**src/rtl/reg_scoreboard.sv**
```systemverilog
// In-order register-writeback scoreboard: queues model writes and compares them with DUT commits.
// Optional feature: define REG_SB_REG0_FILTER_EN to discard address-0 writes on both streams.
module reg_scoreboard #(
    parameter int unsigned ADDR_W  = 5,
    parameter int unsigned DATA_W  = 32,
    parameter int unsigned DEPTH   = 8,
    parameter int unsigned TIMEOUT = 64,
    parameter int unsigned CNT_W   = 16
) (
    input  logic                       Clock,
    input  logic                       nReset,
    input  logic                       ExpValid,
    input  logic [ADDR_W-1:0]          ExpAddr,
    input  logic [DATA_W-1:0]          ExpData,
    output logic                       ExpReady,
    input  logic                       ActValid,
    input  logic [ADDR_W-1:0]          ActAddr,
    input  logic [DATA_W-1:0]          ActData,
    output logic                       Mismatch,
    output logic [ADDR_W-1:0]          MisAddr,
    output logic [DATA_W-1:0]          MisExp,
    output logic [DATA_W-1:0]          MisAct,
    output logic                       Overflow,
    output logic                       Unexpected,
    output logic                       Timeout,
    output logic                       Fault,
    output logic [$clog2(DEPTH+1)-1:0] Level,
    output logic [CNT_W-1:0]           MatchCount,
    output logic [CNT_W-1:0]           ErrCount
);

    localparam int unsigned LW  = $clog2(DEPTH + 1);
    localparam int unsigned PW  = $clog2(DEPTH);
    localparam int unsigned AGW = $clog2(TIMEOUT + 1);

    typedef enum logic [1:0] {StEmpty, StActive, StFault} state_e;

    state_e state_q, state_d;

    logic [ADDR_W-1:0] addr_mem [DEPTH];
    logic [DATA_W-1:0] data_mem [DEPTH];

    logic [PW-1:0]     wptr_q, rptr_q;
    logic [LW-1:0]     level_q, level_d;
    logic [AGW-1:0]    age_q, age_d;
    logic              exp_v, act_v;
    logic              full, empty, in_fault;
    logic              bypass, push, pop;
    logic              ovf_set, unx_set, tmo_set;
    logic              overflow_q, unexpected_q, timeout_q;

    logic              cmp_v_q;
    logic [ADDR_W-1:0] cmp_ea_q, cmp_aa_q;
    logic [DATA_W-1:0] cmp_ed_q, cmp_ad_q;
    logic [ADDR_W-1:0] head_addr;
    logic [DATA_W-1:0] head_data;

    logic              mismatch_q;
    logic [ADDR_W-1:0] mis_addr_q;
    logic [DATA_W-1:0] mis_exp_q, mis_act_q;
    logic [CNT_W-1:0]  match_cnt_q, err_cnt_q;

`ifdef REG_SB_REG0_FILTER_EN
    // Register 0 is hardwired to zero, so its writes carry no information.
    assign exp_v = ExpValid && (ExpAddr != '0);
    assign act_v = ActValid && (ActAddr != '0);
`else
    assign exp_v = ExpValid;
    assign act_v = ActValid;
`endif

    assign head_addr = addr_mem[rptr_q];
    assign head_data = data_mem[rptr_q];

    always_comb begin
        full     = (level_q == LW'(DEPTH));
        empty    = (level_q == '0);
        in_fault = (state_q == StFault);
        bypass   = !in_fault && empty && exp_v && act_v;
        push     = !in_fault && exp_v && !full && !bypass;
        pop      = !in_fault && act_v && !empty;
        ovf_set  = !in_fault && exp_v && full;
        unx_set  = !in_fault && act_v && empty && !exp_v;
        tmo_set  = !in_fault && !empty && !pop && (age_q == AGW'(TIMEOUT - 1));

        level_d = level_q;
        unique case ({push, pop})
            2'b10:   level_d = level_q + LW'(1);
            2'b01:   level_d = level_q - LW'(1);
            default: level_d = level_q;
        endcase

        age_d = age_q;
        if (!in_fault) begin
            if (empty || pop) begin
                age_d = '0;
            end else if (age_q != AGW'(TIMEOUT)) begin
                age_d = age_q + AGW'(1);
            end
        end
    end

    always_comb begin
        state_d = state_q;
        if (in_fault || ovf_set || unx_set || tmo_set) begin
            state_d = StFault;
        end else if (level_d == '0) begin
            state_d = StEmpty;
        end else begin
            state_d = StActive;
        end
    end

    always_ff @(posedge Clock) begin
        if (!nReset && push) begin
            addr_mem[wptr_q] <= ExpAddr;
            data_mem[wptr_q] <= ExpData;
        end
    end

    always_ff @(posedge Clock) begin
        if (nReset) begin
            state_q      <= StEmpty;
            wptr_q       <= '0;
            rptr_q       <= '0;
            level_q      <= '0;
            age_q        <= '0;
            overflow_q   <= 1'b0;
            unexpected_q <= 1'b0;
            timeout_q    <= 1'b0;
            cmp_v_q      <= 1'b0;
            cmp_ea_q     <= '0;
            cmp_aa_q     <= '0;
            cmp_ed_q     <= '0;
            cmp_ad_q     <= '0;
        end else begin
            state_q <= state_d;
            level_q <= level_d;
            age_q   <= age_d;
            if (push) begin
                wptr_q <= (wptr_q == PW'(DEPTH - 1)) ? '0 : wptr_q + PW'(1);
            end
            if (pop) begin
                rptr_q <= (rptr_q == PW'(DEPTH - 1)) ? '0 : rptr_q + PW'(1);
            end
            if (ovf_set) overflow_q <= 1'b1;
            if (unx_set) unexpected_q <= 1'b1;
            if (tmo_set) timeout_q <= 1'b1;
            // First compare stage: capture both sides of the pair being checked.
            cmp_v_q  <= pop || bypass;
            cmp_ea_q <= bypass ? ExpAddr : head_addr;
            cmp_ed_q <= bypass ? ExpData : head_data;
            cmp_aa_q <= ActAddr;
            cmp_ad_q <= ActData;
        end
    end

    // Second compare stage; a pair accepted just before FAULT still completes.
    always_ff @(posedge Clock) begin
        if (nReset) begin
            mismatch_q  <= 1'b0;
            mis_addr_q  <= '0;
            mis_exp_q   <= '0;
            mis_act_q   <= '0;
            match_cnt_q <= '0;
            err_cnt_q   <= '0;
        end else begin
            mismatch_q <= 1'b0;
            if (cmp_v_q) begin
                if ((cmp_ea_q == cmp_aa_q) && (cmp_ed_q == cmp_ad_q)) begin
                    if (match_cnt_q != '1) match_cnt_q <= match_cnt_q + CNT_W'(1);
                end else begin
                    mismatch_q <= 1'b1;
                    mis_addr_q <= cmp_ea_q;
                    mis_exp_q  <= cmp_ed_q;
                    mis_act_q  <= cmp_ad_q;
                    if (err_cnt_q != '1) err_cnt_q <= err_cnt_q + CNT_W'(1);
                end
            end
        end
    end

    assign ExpReady   = !full;
    assign Mismatch   = mismatch_q;
    assign MisAddr    = mis_addr_q;
    assign MisExp     = mis_exp_q;
    assign MisAct     = mis_act_q;
    assign Overflow   = overflow_q;
    assign Unexpected = unexpected_q;
    assign Timeout    = timeout_q;
    assign Fault      = (state_q == StFault);
    assign Level      = level_q;
    assign MatchCount = match_cnt_q;
    assign ErrCount   = err_cnt_q;

endmodule

```
**config.mk**
```make
export PLATFORM = ihp-sg13g2
export DESIGN_NAME = reg_scoreboard
export DESIGN_NICKNAME = d
export VERILOG_FILES = /design/src/rtl/reg_scoreboard.sv
export SDC_FILE = /design/constraint.sdc
export NUM_CORES = 1
export LEC_CHECK = 0
export ABC_CLOCK_PERIOD_IN_PS = 3900
export BUFFER_PORTS_ARGS = -buffer_cell sg13g2_buf_1
export CAP_MARGIN = 20
export CORE_MARGIN = 20
export CORE_UTILIZATION = 50
export CTS_BUF_LIST = sg13g2_buf_4
export DETAILED_ROUTE_END_ITERATION = 6
export PLACE_DENSITY = 0.78
export SLEW_MARGIN = 20
export SYNTH_ARGS = -nofsm -noshare
export SYNTH_HDL_FRONTEND = slang
export SYNTH_SLANG_ARGS = --single-unit
```
**constraint.sdc**
```tcl
create_clock -name Clock -period 3.9 [get_ports Clock]
set_input_delay 0.78 -clock Clock [delete_from_list [all_inputs] [get_ports Clock]]
set_output_delay 0.78 -clock Clock [all_outputs]
set_load 0.01 [all_outputs]
```
After elaboration in Yosys (flattened, before gate mapping) --
Memory sizes are Yosys's and may differ from the RTL's. A register that Yosys moved wholly into a read port is not among the register bits. Index checks and enable logic that the tools add are counted. W data, S select, Z words.
Cells by class: $add $sub $neg 7, eq/ne operators 12, mux-type cells 16, bitwise logic cells 3, reduce and logical (&&, ||, !) cells 37
Operators with widths (count):
- $add A16 B1 Y16 const B | 2
- $eq A32 B32 Y1 | 1
- $mux W32 | 1
- $ne A16 B16 Y1 const B | 2
- $mux W3 | 6
- $logic_and A1 B1 Y1 | 16
- $mux W7 | 2
- $logic_not A4 Y1 | 2
- $pmux W4 S2 | 1
- $add A7 B1 Y7 const B | 1
- $eq A7 B6 Y1 const B | 1
- $logic_not A1 Y1 | 7
- $ne A7 B7 Y1 const B | 1
- $add A3 B1 Y3 const B | 2
- $eq A3 B3 Y1 const B | 2
- $reduce_and A3 Y1 | 2
- $eq A5 B5 Y1 | 1
- $logic_or A1 B1 Y1 | 5
- $mux W5 | 1
- $add A4 B1 Y4 const B | 1
- $eq A2 B2 Y1 const B | 2
- $eq A4 B4 Y1 const B | 1
- $mux W1 | 4
- $reduce_and A2 Y1 | 2
- 6 further kinds | 9
Word-level totals: register bits after elaboration 199, memory bits (writable) 296, bits of input ports 78, word-level logic and storage cells 97, memories kept 2
Memory list:
- data_mem | depth 8, bits a word 32, rd ports 1, clocked after memory_dff 1, write ports 1, RTL line 41 | logic [DATA_W-1:0] data_mem [DEPTH];
- addr_mem | depth 8, bits a word 5, rd ports 1, clocked after memory_dff 1, write ports 1, RTL line 40 | logic [ADDR_W-1:0] addr_mem [DEPTH];

Logic depth before layout (Yosys ltp) --
Gate-level depths: netlist (run 1).
depth after elaboration 12, gate-level depth with buffers 10, mapped depth without buffers 7

Worst setup path before layout (run 1) --
Ideal clock, no wire load.
kind input-to-reg, start point input ActValid, end point memory addr_mem[7][0], arrival 1802 ps, required time 3782 ps, path slack 1980 ps, stages on the path 9, cell sequence buf_8 or2_1 a221oi_1 and2_1 buf_4 nand3_1 buf_4 buf_8 mux2_1
On the way: cells in the longest elaborated chain, start to end 6
RTL lines:
- start, declared | RTL line 16 | input logic ActValid,
- $logic_and A1 B1 Y1 | RTL line 79 | bypass = !in_fault && empty && exp_v && act_v;
- $logic_not A1 Y1 | RTL line 80 | push = !in_fault && exp_v && !full && !bypass;
- $logic_and A1 B1 Y1 | RTL line 80
- $logic_and A1 B1 Y1 | RTL line 115 | if (!nReset && push) begin
- $mux W1 | RTL line 115
- $mux W1 (not written as such) | RTL line 116 | addr_mem[wptr_q] <= ExpAddr;
- end, declared | RTL line 40
Every way passes these cells.

Final worst setup path (run 1) --
start point input ExpValid, end point memory data_mem[4][1]
On the way: cells in the longest elaborated chain, start to end 7
RTL lines:
- start, declared | RTL line 12 | input logic ExpValid,
- $logic_and A1 B1 Y1 (2 in a row) | RTL line 79
- $logic_not A1 Y1 | RTL line 80
- $logic_and A1 B1 Y1 (*) | RTL line 80
- $logic_and A1 B1 Y1 (*) | RTL line 115
- $mux W1 (*) | RTL line 115
- $mux W1 (not written as such) (*) | RTL line 117 | data_mem[wptr_q] <= ExpData;
- end, declared | RTL line 41
Mark *: on every way between the ends. The rest lies on a longest branch, timed or not.

==> impl_results.md, run 1 <==
* Max-fanout violation count at 1
* IO Pins at ~190
* Startpoint Class: primary input
* Max-cap violations at 0
* Iter 0 DRT Violations at 741
* Layout area overhead at 15.4%
* Ratio of cells with drive above 1 in the final layout at 5.14%
* Synth Instances at between 1.5k and 2k
* Post-Route Setup TNS at 0 ps
* Drt first pass iters at 5
* # diodes at 0
* TAP cells at 0
* Reg-to-reg slack, setup at about 1600 ps
* Clk_skew at about 24 ps
* Clock Tree Root: buf_4
* Design area at around 0.05 mm2
* Core area at 0.0833 mm2
* Rel. slew slack at between 70% and 80%
* Sw frac at a little over a fifth
* Seq pwr share at 64.9%
* Syn Area/Cell at around 23 um2
* Total track usage at 9.26%
* CTS tree: built
* Drt wl/cell at 28.8 um
* Data arrival time of the critical path at ~2700 ps
* Via count at roughly 16k
* CP endpoint kind: flip-flop
* Antenna violations before repair at 0
* Routed Antenna Nets at 0
* Crit Path Max Fanout at 8
* Row cnt at 76
* Clk pwr share at between 10% and 20%
* Synth unique cells at 34
* Area after DPL at ~0.047 mm2
* Total CTS buffers at 104
* Remaining global-route overflow at 0
* Final setup vio count at 0
* Count of input and output buffers at roughly 190
* Part of the power in combinational logic at between 10% and 20%
* Hold Fails Final Rpt at 0
* RSZ-0062 raised after global routing: no
* Clock Sinks at between 400 and 500
* GP Congestion at between 0.4 and 0.5
* Power per cell area at 272 mW/mm2
* CP Capture Point: data_mem[4][1]
* Pre-CTS WS at about 1000 ps
* Synthesized area at 0.0421 mm2
* Initial Util at about 50%
* Worst r2r src: Level[1]
* Worst-path clk slew at 40 ps
* Ys flop type: dfrbpq_1
* Net Switching at around 2.8 mW
* Vias per cell at about 5.7
* Minimum clock period at 2390 ps
* Clock buffer depth at 3
* Crit share post-route at 61.2%
* Yosys top cell area share at between 50% and 60%
* CP required at approximately 4200 ps
* Hold Path Class: reg2reg
* Die height at between 300 and 400 um
* Die outline width at approximately 330 um
* Ys Warns at 1
* Max-slew violation count at 0
* Crit. Startpoint: ExpValid
* Synth area leaders: dfrbpq_1 (58%), mux2_1 (14%), mux4_1 (6.7%), a21oi_1 (2.7%), o21ai_1 (2.6%)
* PnR worst setup slack at 1510 ps
* Final nets at 2745
* Final Non-Filler Cells at 2725
* Worst-Skew Late Latency at between 400 and 500 ps
* Status: finished with violations
* First-pass GRT wire length at 119000 um
* Largest net degree at the start of global routing at 17
* Violated checks: max-fanout violations
* Fmax at between 400 and 500 MHz
* P_leak at 2420 nW
* Setup CP Type: in2reg
* Vias in the first global route at between 15k and 20k
* Share of the yosys chip area belonging to registers at between 50% and 60%
* Pint at 10.4 mW
* Post-CTS setup repair buffer count at 0
* HPWL Detailed at 61800 um
* Peak VDD IR at around 3.1 mV
* Worst Tran Pin Value at about 530 ps
* Reg2reg path depth at 8
* R2r endpoint: data_mem[4][1]
* DIE AREA at about 0.11 mm2
* Final WL at roughly 79000 um
* DRC at 0
* Synth area leader: dfrbpq_1
* #FFs+latches synth at between 400 and 500
* Post-cts repair resize count at 0
* Inst Count DP at between 2k and 3k
* Hold Buf Count CTS at 0
* H-tree depth at 4
[synth_stat cells (12+ instances only)]
| cell type | instances |
|---|---|
| nor2_1 | 101 |
| nor2b_1 | 98 |
| mux4_1 | 74 |
| inv_1 | 17 |
| nor4_1 | 14 |
| xor2_1 | 42 |
| nand2_1 | 60 |
| nand4_1 | 23 |
| dfrbpq_1 | 498 |
| buf_2 | 26 |
| buf_4 | 26 |
| nand3_1 | 85 |
| a21oi_1 | 127 |
| mux2_1 | 319 |
| o21ai_1 | 122 |
| buf_1 | 132 |
| buf_8 | 22 |
| nor3_1 | 12 |
[metal layers]
layer / track usage, % / vias up / wire, um
Metal5: 0 / - / 0
Metal4: 0.356 / 0 / 1910
Metal3: 14.8 / 262 / 35000
Metal2: 22.7 / 7168 / 41600
Metal1: - / 8204 / -
[worst min-delay path by stage]
stage,startpoint,to,slack (ps),cells past startpoint
2_1_floorplan,cmp_ad_q[0],MisAct[0],290,2
6_report,Overflow,Overflow,290,2
5_1_grt,Overflow,Overflow,300,2
3_3_place_gp,Unexpected,Unexpected,280,2
3_5_place_dp,Overflow,Overflow,280,2
4_1_cts,Overflow,Overflow,290,2
[registers in the layout, summed over array words and instances (netlist names), 7 cells and up, named ones only]
signal      count
MatchCount     16
MisAct         32
cmp_ad_q       32
ErrCount       16
MisExp         32
data_mem      256
addr_mem       40
cmp_ed_q       32
age_q           7
[per-stage QoR]
| step | hold slack [ps] | utilization [%] | power, mW |
|---|---|---|---|
| after floorplan | 286 | - | 10.2 |
| after global placement | 279 | 56.1 | 10.9 |
| after detailed placement | 278 | 56.1 | 11.0 |
| after CTS | 290 | 58.4 | 13.2 |
| after global routing | 304 | 58.4 | 13.8 |
| final | 288 | 58.4 | 13.2 |
[layout by cell type, fill, tap and decap left out, types with 12 or more instances in the layout]
cell type | synthesis | layout
o21ai_1 | 122 | 122
dfrbpq_1 | 498 | 498
a21oi_1 | 127 | 127
buf_1 | 132 | 407
nand4_1 | 23 | 23
nor4_1 | 14 | 14
inv_2 | 0 | 13
mux2_1 | 319 | 319
xor2_1 | 42 | 42
nor3_1 | 12 | 12
nand2_1 | 60 | 60
nor2_1 | 101 | 101
nor2b_1 | 98 | 98
tiehi | 1 | 498
mux4_1 | 74 | 74
inv_1 | 17 | 53
nand3_1 | 85 | 85
buf_4 | 26 | 115
[critical path: stages]
cell and delay, ps:
buf_1 120, inv_1 130, a221oi_1 340, nor2b_2 250
nand3_1 450, buf_2 260, buf_1 210, mux2_1 180
[power groups by stage]
stage	clock, mW	combinational [mW]	sequential, mW
2_1_floorplan	0	1.73	8.49
6_report	2.35	2.29	8.57
3_3_place_gp	0	2.22	8.64
4_1_cts	2.37	2.30	8.58
5_1_grt	2.58	2.54	8.64
3_5_place_dp	0	2.28	8.68
[kinds of logic (layout without fill, tap and decap cells)]
group / after synthesis / in the layout / share of synthesized area [%]
compound gates: 258 / 258 / 5.64
xor+xnor: 45 / 45 / 1.55
buf+inv: 223 / 596 / 5.18
flops: 498 / 498 / 57.9
mux: 393 / 393 / 20.4
other cells: 1 / 498 / 0.0172
simple gates: 437 / 437 / 9.27
[layout make-up]
type	instances	area, um2
fillers	4177	34700
flip-flops and latches	498	24400
multi-input cells	1133	15500
tie cells	498	3610
repair buffers	415	3040
clock buffers	113	1640
clock inverters	51	312
inverters	17	92.5
Power figures use the tool's default switching activity.
==> inputs of run 2 (changes only) <==
Settings changed: ABC_AREA set to 1, ABC_CLOCK_PERIOD_IN_PS 3900 to 2000, PLACE_DENSITY 0.78 to 0.81.
Clock period 3.9 ns to 2 ns, I/O delays scaled along.
==> impl_results.md, run 2 <==
* Initial Util at 51.1% (+0.52 points)
* DIE AREA at 0.109 mm2 (-0.41%)
* FILL cells at 4283 (+2.5%)
* Top-count cell post-synth: nand2_1
* Clock buffer depth at 3 (unchanged)
* P_leak at 2220 nW (-8.0%)
* Metal4 routed WL at 2670 um (+40%)
* Status: finished with violations
* Hold Path Class: in2reg
* Data arrival time of the critical path at 2220 ps (-510 ps)
* Clock Tree Root: buf_4
* Vias per cell at 5.38 (-6.2%)
* Routed wl Metal3 at 37700 um (+7.5%)
* Synthesized area at 0.0419 mm2 (-0.47%)
* Synth area leaders: dfrbpq_1 (58%), o21ai_1 (11%), nand2_1 (9.5%), a21oi_1 (6.2%), inv_1 (3.0%)
* Routed Metal2 length at 41600 um (about the same)
* Violated checks: max-fanout violations
* Crit share post-route at 93.9%
* #FFs+latches synth at 498 (unchanged)
* Worst-Skew Late Latency at 480 ps (about the same)
* Drt first pass iters at 5 (unchanged)
* Post-Route Setup TNS at 0 ps (unchanged)
* CP endpoint kind: flip-flop
* Worst hold slack at 78.6 ps (-209 ps)
* # diodes at 0 (unchanged)
* Share of the yosys chip area belonging to registers at 58.2% (+0.27 points)
* CTS tree: built
* Crit Path Max Fanout at 8 (unchanged)
* Final nets at 3585 (+31%)
* Ratio of cells with drive above 1 in the final layout at 7.27% (+2.1 points)
* Syn Area/Cell at 16.2 um2 (-29%)
* Design area at 0.0499 mm2 (+2.7%)
* Commonest non-fill, non-tap cell in the layout: nand2_1
* Die height at 330 um (-0.20%)
* Final WL at 81900 um (+4.3%)
* Antenna violations before repair at 0 (unchanged)
* Count of input and output buffers at 188 (unchanged)
* Yosys top cell area share at 58.2% (+0.27 points)
* Ys Warns at 1 (unchanged)
* First-pass GRT wire length at 125000 um (+5.2%)
* Hold Fails Final Rpt at 0 (unchanged)
* Most frequent cells in the layout: nand2_1 (549), dfrbpq_1 (498), tiehi (498)
* Total track usage at 9.66% (+0.41 points)
* CP required at 2340 ps (-1900 ps)
* HPWL Detailed at 64200 um (+3.9%)
* Die outline width at 330 um (-0.20%)
* Synth area leader: dfrbpq_1
* Max-cap violations at 0 (unchanged)
* Routed Antenna Nets at 0 (unchanged)
* Final setup vio count at 0 (unchanged)
* Layout area overhead at 19.1%
* Max reg flops at 256 (unchanged)
* Vias in the first global route at 18.8k (+14%)
* Top flop regs: data_mem (256), addr_mem (40)
* Ys flop type: dfrbpq_1
* Area after DPL at 0.0479 mm2 (+2.5%)
* Largest net degree at the start of global routing at 17 (unchanged)
* DRC at 0 (unchanged)
* Row cnt at 75 (-1.3%)
* Core area at 0.0821 mm2 (-1.5%)
* Rel. slew slack at 86.6% (+7.8 points)
* Synth cell count leaders: nand2_1 (550), dfrbpq_1 (498), o21ai_1 (486)
* Power per cell area at 544 mW/mm2 (+100%)
* Max-slew violation count at 0 (unchanged)
* Peak VDD IR at 22.1 mV (+600%)
* Remaining global-route overflow at 0 (unchanged)
* H-tree depth at 4 (unchanged)
* Biggest register: data_mem
* Synth unique cells at 31 (-8.8%)
* Startpoint Class: flip-flop
* Clock Sinks at 498 (unchanged)
* TAP cells at 0 (unchanged)
* Max-fanout violation count at 1 (unchanged)
* Synth Instances at 2592 (+40%)
* IO Pins at 189 (unchanged)
* Fmax at between 500 and 600 MHz
* Worst-path clk slew at 50 ps (about the same)
* Drt wl/cell at 23.0 um (-20%)
* GP Congestion at 0.473 (-1.4%)
* Total CTS buffers at 104 (unchanged)
* Worst Tran Pin Value at 335 ps (-195 ps)
* Iter 0 DRT Violations at 944 (+27%)
* Minimum clock period at 1880 ps
* Clk_skew at 22.2 ps (-1.73 ps)
* Via count at 19.2k (+23%)
* Setup CP Type: reg2reg
run 2: cell count changes after synthesis, moves of 41 or more:
cell	delta
nor2_1	-61
o21ai_1	+364
nor3_1	+50
nand2_1	+490
a21oi_1	+159
mux4_1	-74
inv_1	+217
nand3_1	-53
nor2b_1	-41
mux2_1	-319
run 2: power breakdown:
part           switching, mW  internal [mW]
clock network           2.45           2.17
registers              0.887           16.6
logic                   3.10           2.01
run 2: cell families after synthesis:
group                  after synthesis  synth area share (%)
AO/OA/AOI/OAI                      814                  18.0
flip-flops                         498                  58.2
other                                1                0.0173
XOR/XNOR                            47                  1.63
AND/OR/NAND/NOR                    798                  15.0
buffers and inverters              434                  7.19
run 2: worst paths after layout:
path / start / end / slack [ps] / cells past startpoint
min reg2reg: rptr_q[2] / flip-flop / 280 / 1
min: ActData[29] / cmp_ad_q[29] / 80 / 2
max reg2reg: cmp_ea_q[1] / MisExp[16] / 120 / 11
max: cmp_ea_q[1] / MisExp[16] / 120 / 11
run 2: critical path, stage by stage (launching register included):
cell      delay, ps
dfrbpq_1        210
xor2_1          160
nor3_1          170
nand4_1         160
nor3_2          170
nand3_1         190
nand2_1         120
buf_8           120
buf_2           120
buf_2           140
o21ai_1         100
a21oi_1          80
run 2: per-stage QoR:
step / utilization [%] / instances / total power [mW] / setup slack [ps]
finish: 60.9 / 3565 / 27.2 / 122
global route: 60.9 / 3565 / 28.4 / -26.5
CTS: 60.7 / 3558 / 27.2 / 58.9
detailed placement: 58.3 / 3394 / 22.7 / 61.6
global placement: 58.3 / 3394 / 22.5 / 84.2
floorplan: - / 3089 / 20.7 / 315
run 2: routing by layer:
metal,vias to the layer above,track usage (%),part of all wire (%)
Metal5,-,0,0.0061
Metal4,2,0.188,3.3
Metal2,8464,23.2,51
Metal1,10300,-,-
Metal3,454,16.0,46
run 2: area by class of cell:
| class | instances | area, um2 | area share (%) |
|---|---|---|---|
| sequential | 498 | 24400 | 48.9 |
| multi-input combinational | 1659 | 14500 | 29.1 |
| timing repair buffer | 509 | 4130 | 8.28 |
| tie | 498 | 3610 | 7.24 |
| clock buffer | 113 | 1640 | 3.28 |
| inverter | 237 | 1300 | 2.59 |
| clock inverter | 51 | 327 | 0.654 |
run 2: timing repair:
item                       CTS  global route
hold endpoints to repair     0             4
hold buffers                 0             4
resized for setup            0             4
setup endpoints to repair    0            49
setup buffers                0             3
==> inputs of run 3 (changes only) <==
Settings changed: CELL_PAD_IN_SITES_DETAIL_PLACEMENT set to 1, CELL_PAD_IN_SITES_GLOBAL_PLACEMENT set to 2, CORE_UTILIZATION 50 to 37, PLACE_DENSITY 0.81 to 0.87.
==> impl_results.md, run 3 (synthesized netlist as in run 2, its figures left out) <==
* Initial Util at 37.5% (-14 points)
* Total track usage at 8.70% (-0.96 points)
* Routed wl Metal3 at 42700 um (+13%)
* Via count at 19.5k (+1.4%)
* Count of input and output buffers at 188 (unchanged)
* First-pass GRT wire length at 147000 um (+17%)
* Peak VDD IR at 13.1 mV (-41%)
* Max-slew violation count at 0 (unchanged)
* Post-Route Setup TNS at 0 ps (unchanged)
* Violated checks: max-fanout violations
* Biggest register: data_mem
* Die height at 377 um (+14%)
* Clock buffer depth at 3 (unchanged)
* Most frequent cells in the layout: nand2_1 (543), tiehi (498), dfrbpq_1 (494)
* Vias per cell at 5.41 (+0.60%)
* Rel. slew slack at 84.7% (-1.9 points)
* Worst Tran Pin Value at 383 ps (+47.7 ps)
* Setup CP Type: reg2reg
* IO Pins at 189 (unchanged)
* TAP cells at 0 (unchanged)
* Final WL at 96000 um (+17%)
* Crit share post-route at 93.1% (-0.79 points)
* Drt first pass iters at 5 (unchanged)
* HPWL Detailed at 74700 um (+16%)
* Status: finished with violations
* Data arrival time of the critical path at 2260 ps (+40 ps)
* Final Non-Filler Cells at 3595 (+0.84%)
* Vias in the first global route at 20.8k (+10%)
* Layout area overhead at 20.6%
* Crit Path Max Fanout at 7 (-1)
* Final setup vio count at 0 (unchanged)
* H-tree depth at 4 (unchanged)
* Total CTS buffers at 106 (+1.9%)
* Max-fanout violation count at 1 (unchanged)
* CTS tree: built
* Worst-path clk slew at 50 ps (about the same)
* Clock Tree Root: buf_4
* Row cnt at 88 (+17%)
* Drt wl/cell at 26.7 um (+16%)
* Max reg flops at 256 (unchanged)
* Routed Antenna Nets at 0 (unchanged)
* Hold Fails Final Rpt at 0 (unchanged)
* Startpoint Class: flip-flop
* Commonest non-fill, non-tap cell in the layout: nand2_1
* Top flop regs: data_mem (256), addr_mem (40)
* Antenna violations before repair at 0 (unchanged)
* DIE AREA at 0.142 mm2 (+31%)
* GP Congestion at 0.520 (+9.8%)
* CP required at 2390 ps (+50 ps)
* Pre-CTS WS at -191 ps (-252 ps)
* Hold Path Class: in2reg
* Largest net degree at the start of global routing at 17 (unchanged)
* Metal4 routed WL at 1550 um (-42%)
* P_leak at 3670 nW (+65%)
* Iter 0 DRT Violations at 751 (-20%)
* Clk_skew at 27.5 ps (+5.28 ps)
* Routed Metal2 length at 51800 um (+25%)
* Minimum clock period at 1860 ps (-15.9 ps)
* Design area at 0.0506 mm2 (+1.2%)
* PnR worst setup slack at 138 ps (+15.9 ps)
* Final nets at 3619 (+0.95%)
* Die outline width at 377 um (+14%)
* Area after DPL at 0.0477 mm2 (-0.26%)
* Remaining global-route overflow at 0 (unchanged)
* Power per cell area at 545 mW/mm2 (about the same)
* Core area at 0.112 mm2 (+36%)
* Max-cap violations at 0 (unchanged)
* DRC at 0 (unchanged)
* Inst Count DP at 3380 (-0.41%)
* Clock Sinks at 498 (unchanged)
* CP endpoint kind: flip-flop
* Ratio of cells with drive above 1 in the final layout at 7.85% (+0.58 points)
* Fmax at 537 MHz (+0.85%)
* Worst-Skew Late Latency at 540 ps (+60 ps)
## run 3: cell types whose count changed in the layout (fill, tap and decap cells not counted), sizes merged
cell	delta
dlygate4sd3	+33
inv	-3
antennanp	+1
buf	-1
## run 3: per-layer routing
metal   track usage (%)  share of wire [%]  vias to the layer above
Metal1                -                  -                    10300
Metal2             21.3                 54                     8881
Metal3             14.1                 44                      231
Metal4           0.0797                1.6                        2
Metal5                0             0.0010                        -
## run 3: critical path, stage by stage (launching register included)
cell and delay, ps:
dfrbpq_1 210, nand2_1 120, nor3_2 150, nand4_1 200, nor3_2 140, nand4_1 230
nor3_2 190, nand3_1 130, buf_2 150, nand2_2 80, nand2_1 70, a21oi_1 70
## run 3: per-stage QoR
step | hold slack [ps] | total power [mW] | util (%)
after floorplan | 257 | 20.7 | -
after global placement | 277 | 22.7 | 42.7
after detailed placement | 279 | 22.9 | 42.7
after CTS | 0.339 | 27.6 | 44.8
after global routing | 14.2 | 28.9 | 45.2
final | 91.9 | 27.5 | 45.2
## run 3: final timing paths
kind / start / end / slack [ps] / cells past startpoint
max: ErrCount[1] / ErrCount[10] / 140 / 11
min: ExpAddr[3] / cmp_ea_q[3] / 90 / 3
max reg2reg: ErrCount[1] / ErrCount[10] / 140 / 11
min reg2reg: MisAddr[0] / MisAddr[0] / 290 / 2
## run 3: what timing repair did
action / in CTS / in global routing
pin swaps: 3 / 17
setup buffers: 1 / 15
endpoints found under the setup margin: 78 / 143
endpoints found under the hold margin: 24 / 13
hold buffers: 24 / 13
resized for setup: 3 / 39
## run 3: final cells by class
cell class	instances	area, um2
clock buffers	113	1640
clock inverters	48	296
tie cells	498	3610
inverters	237	1300
fillers	8001	61400
flip-flops and latches	498	24400
repair buffers	541	4730
diodes	1	5.44
multi-input cells	1659	14600
## run 3: where the power goes
part	internal [mW]	total (mW)	switching (mW)
clock	2.16	4.67	2.50
combinational	2.08	5.32	3.24
sequential	16.6	17.5	0.969
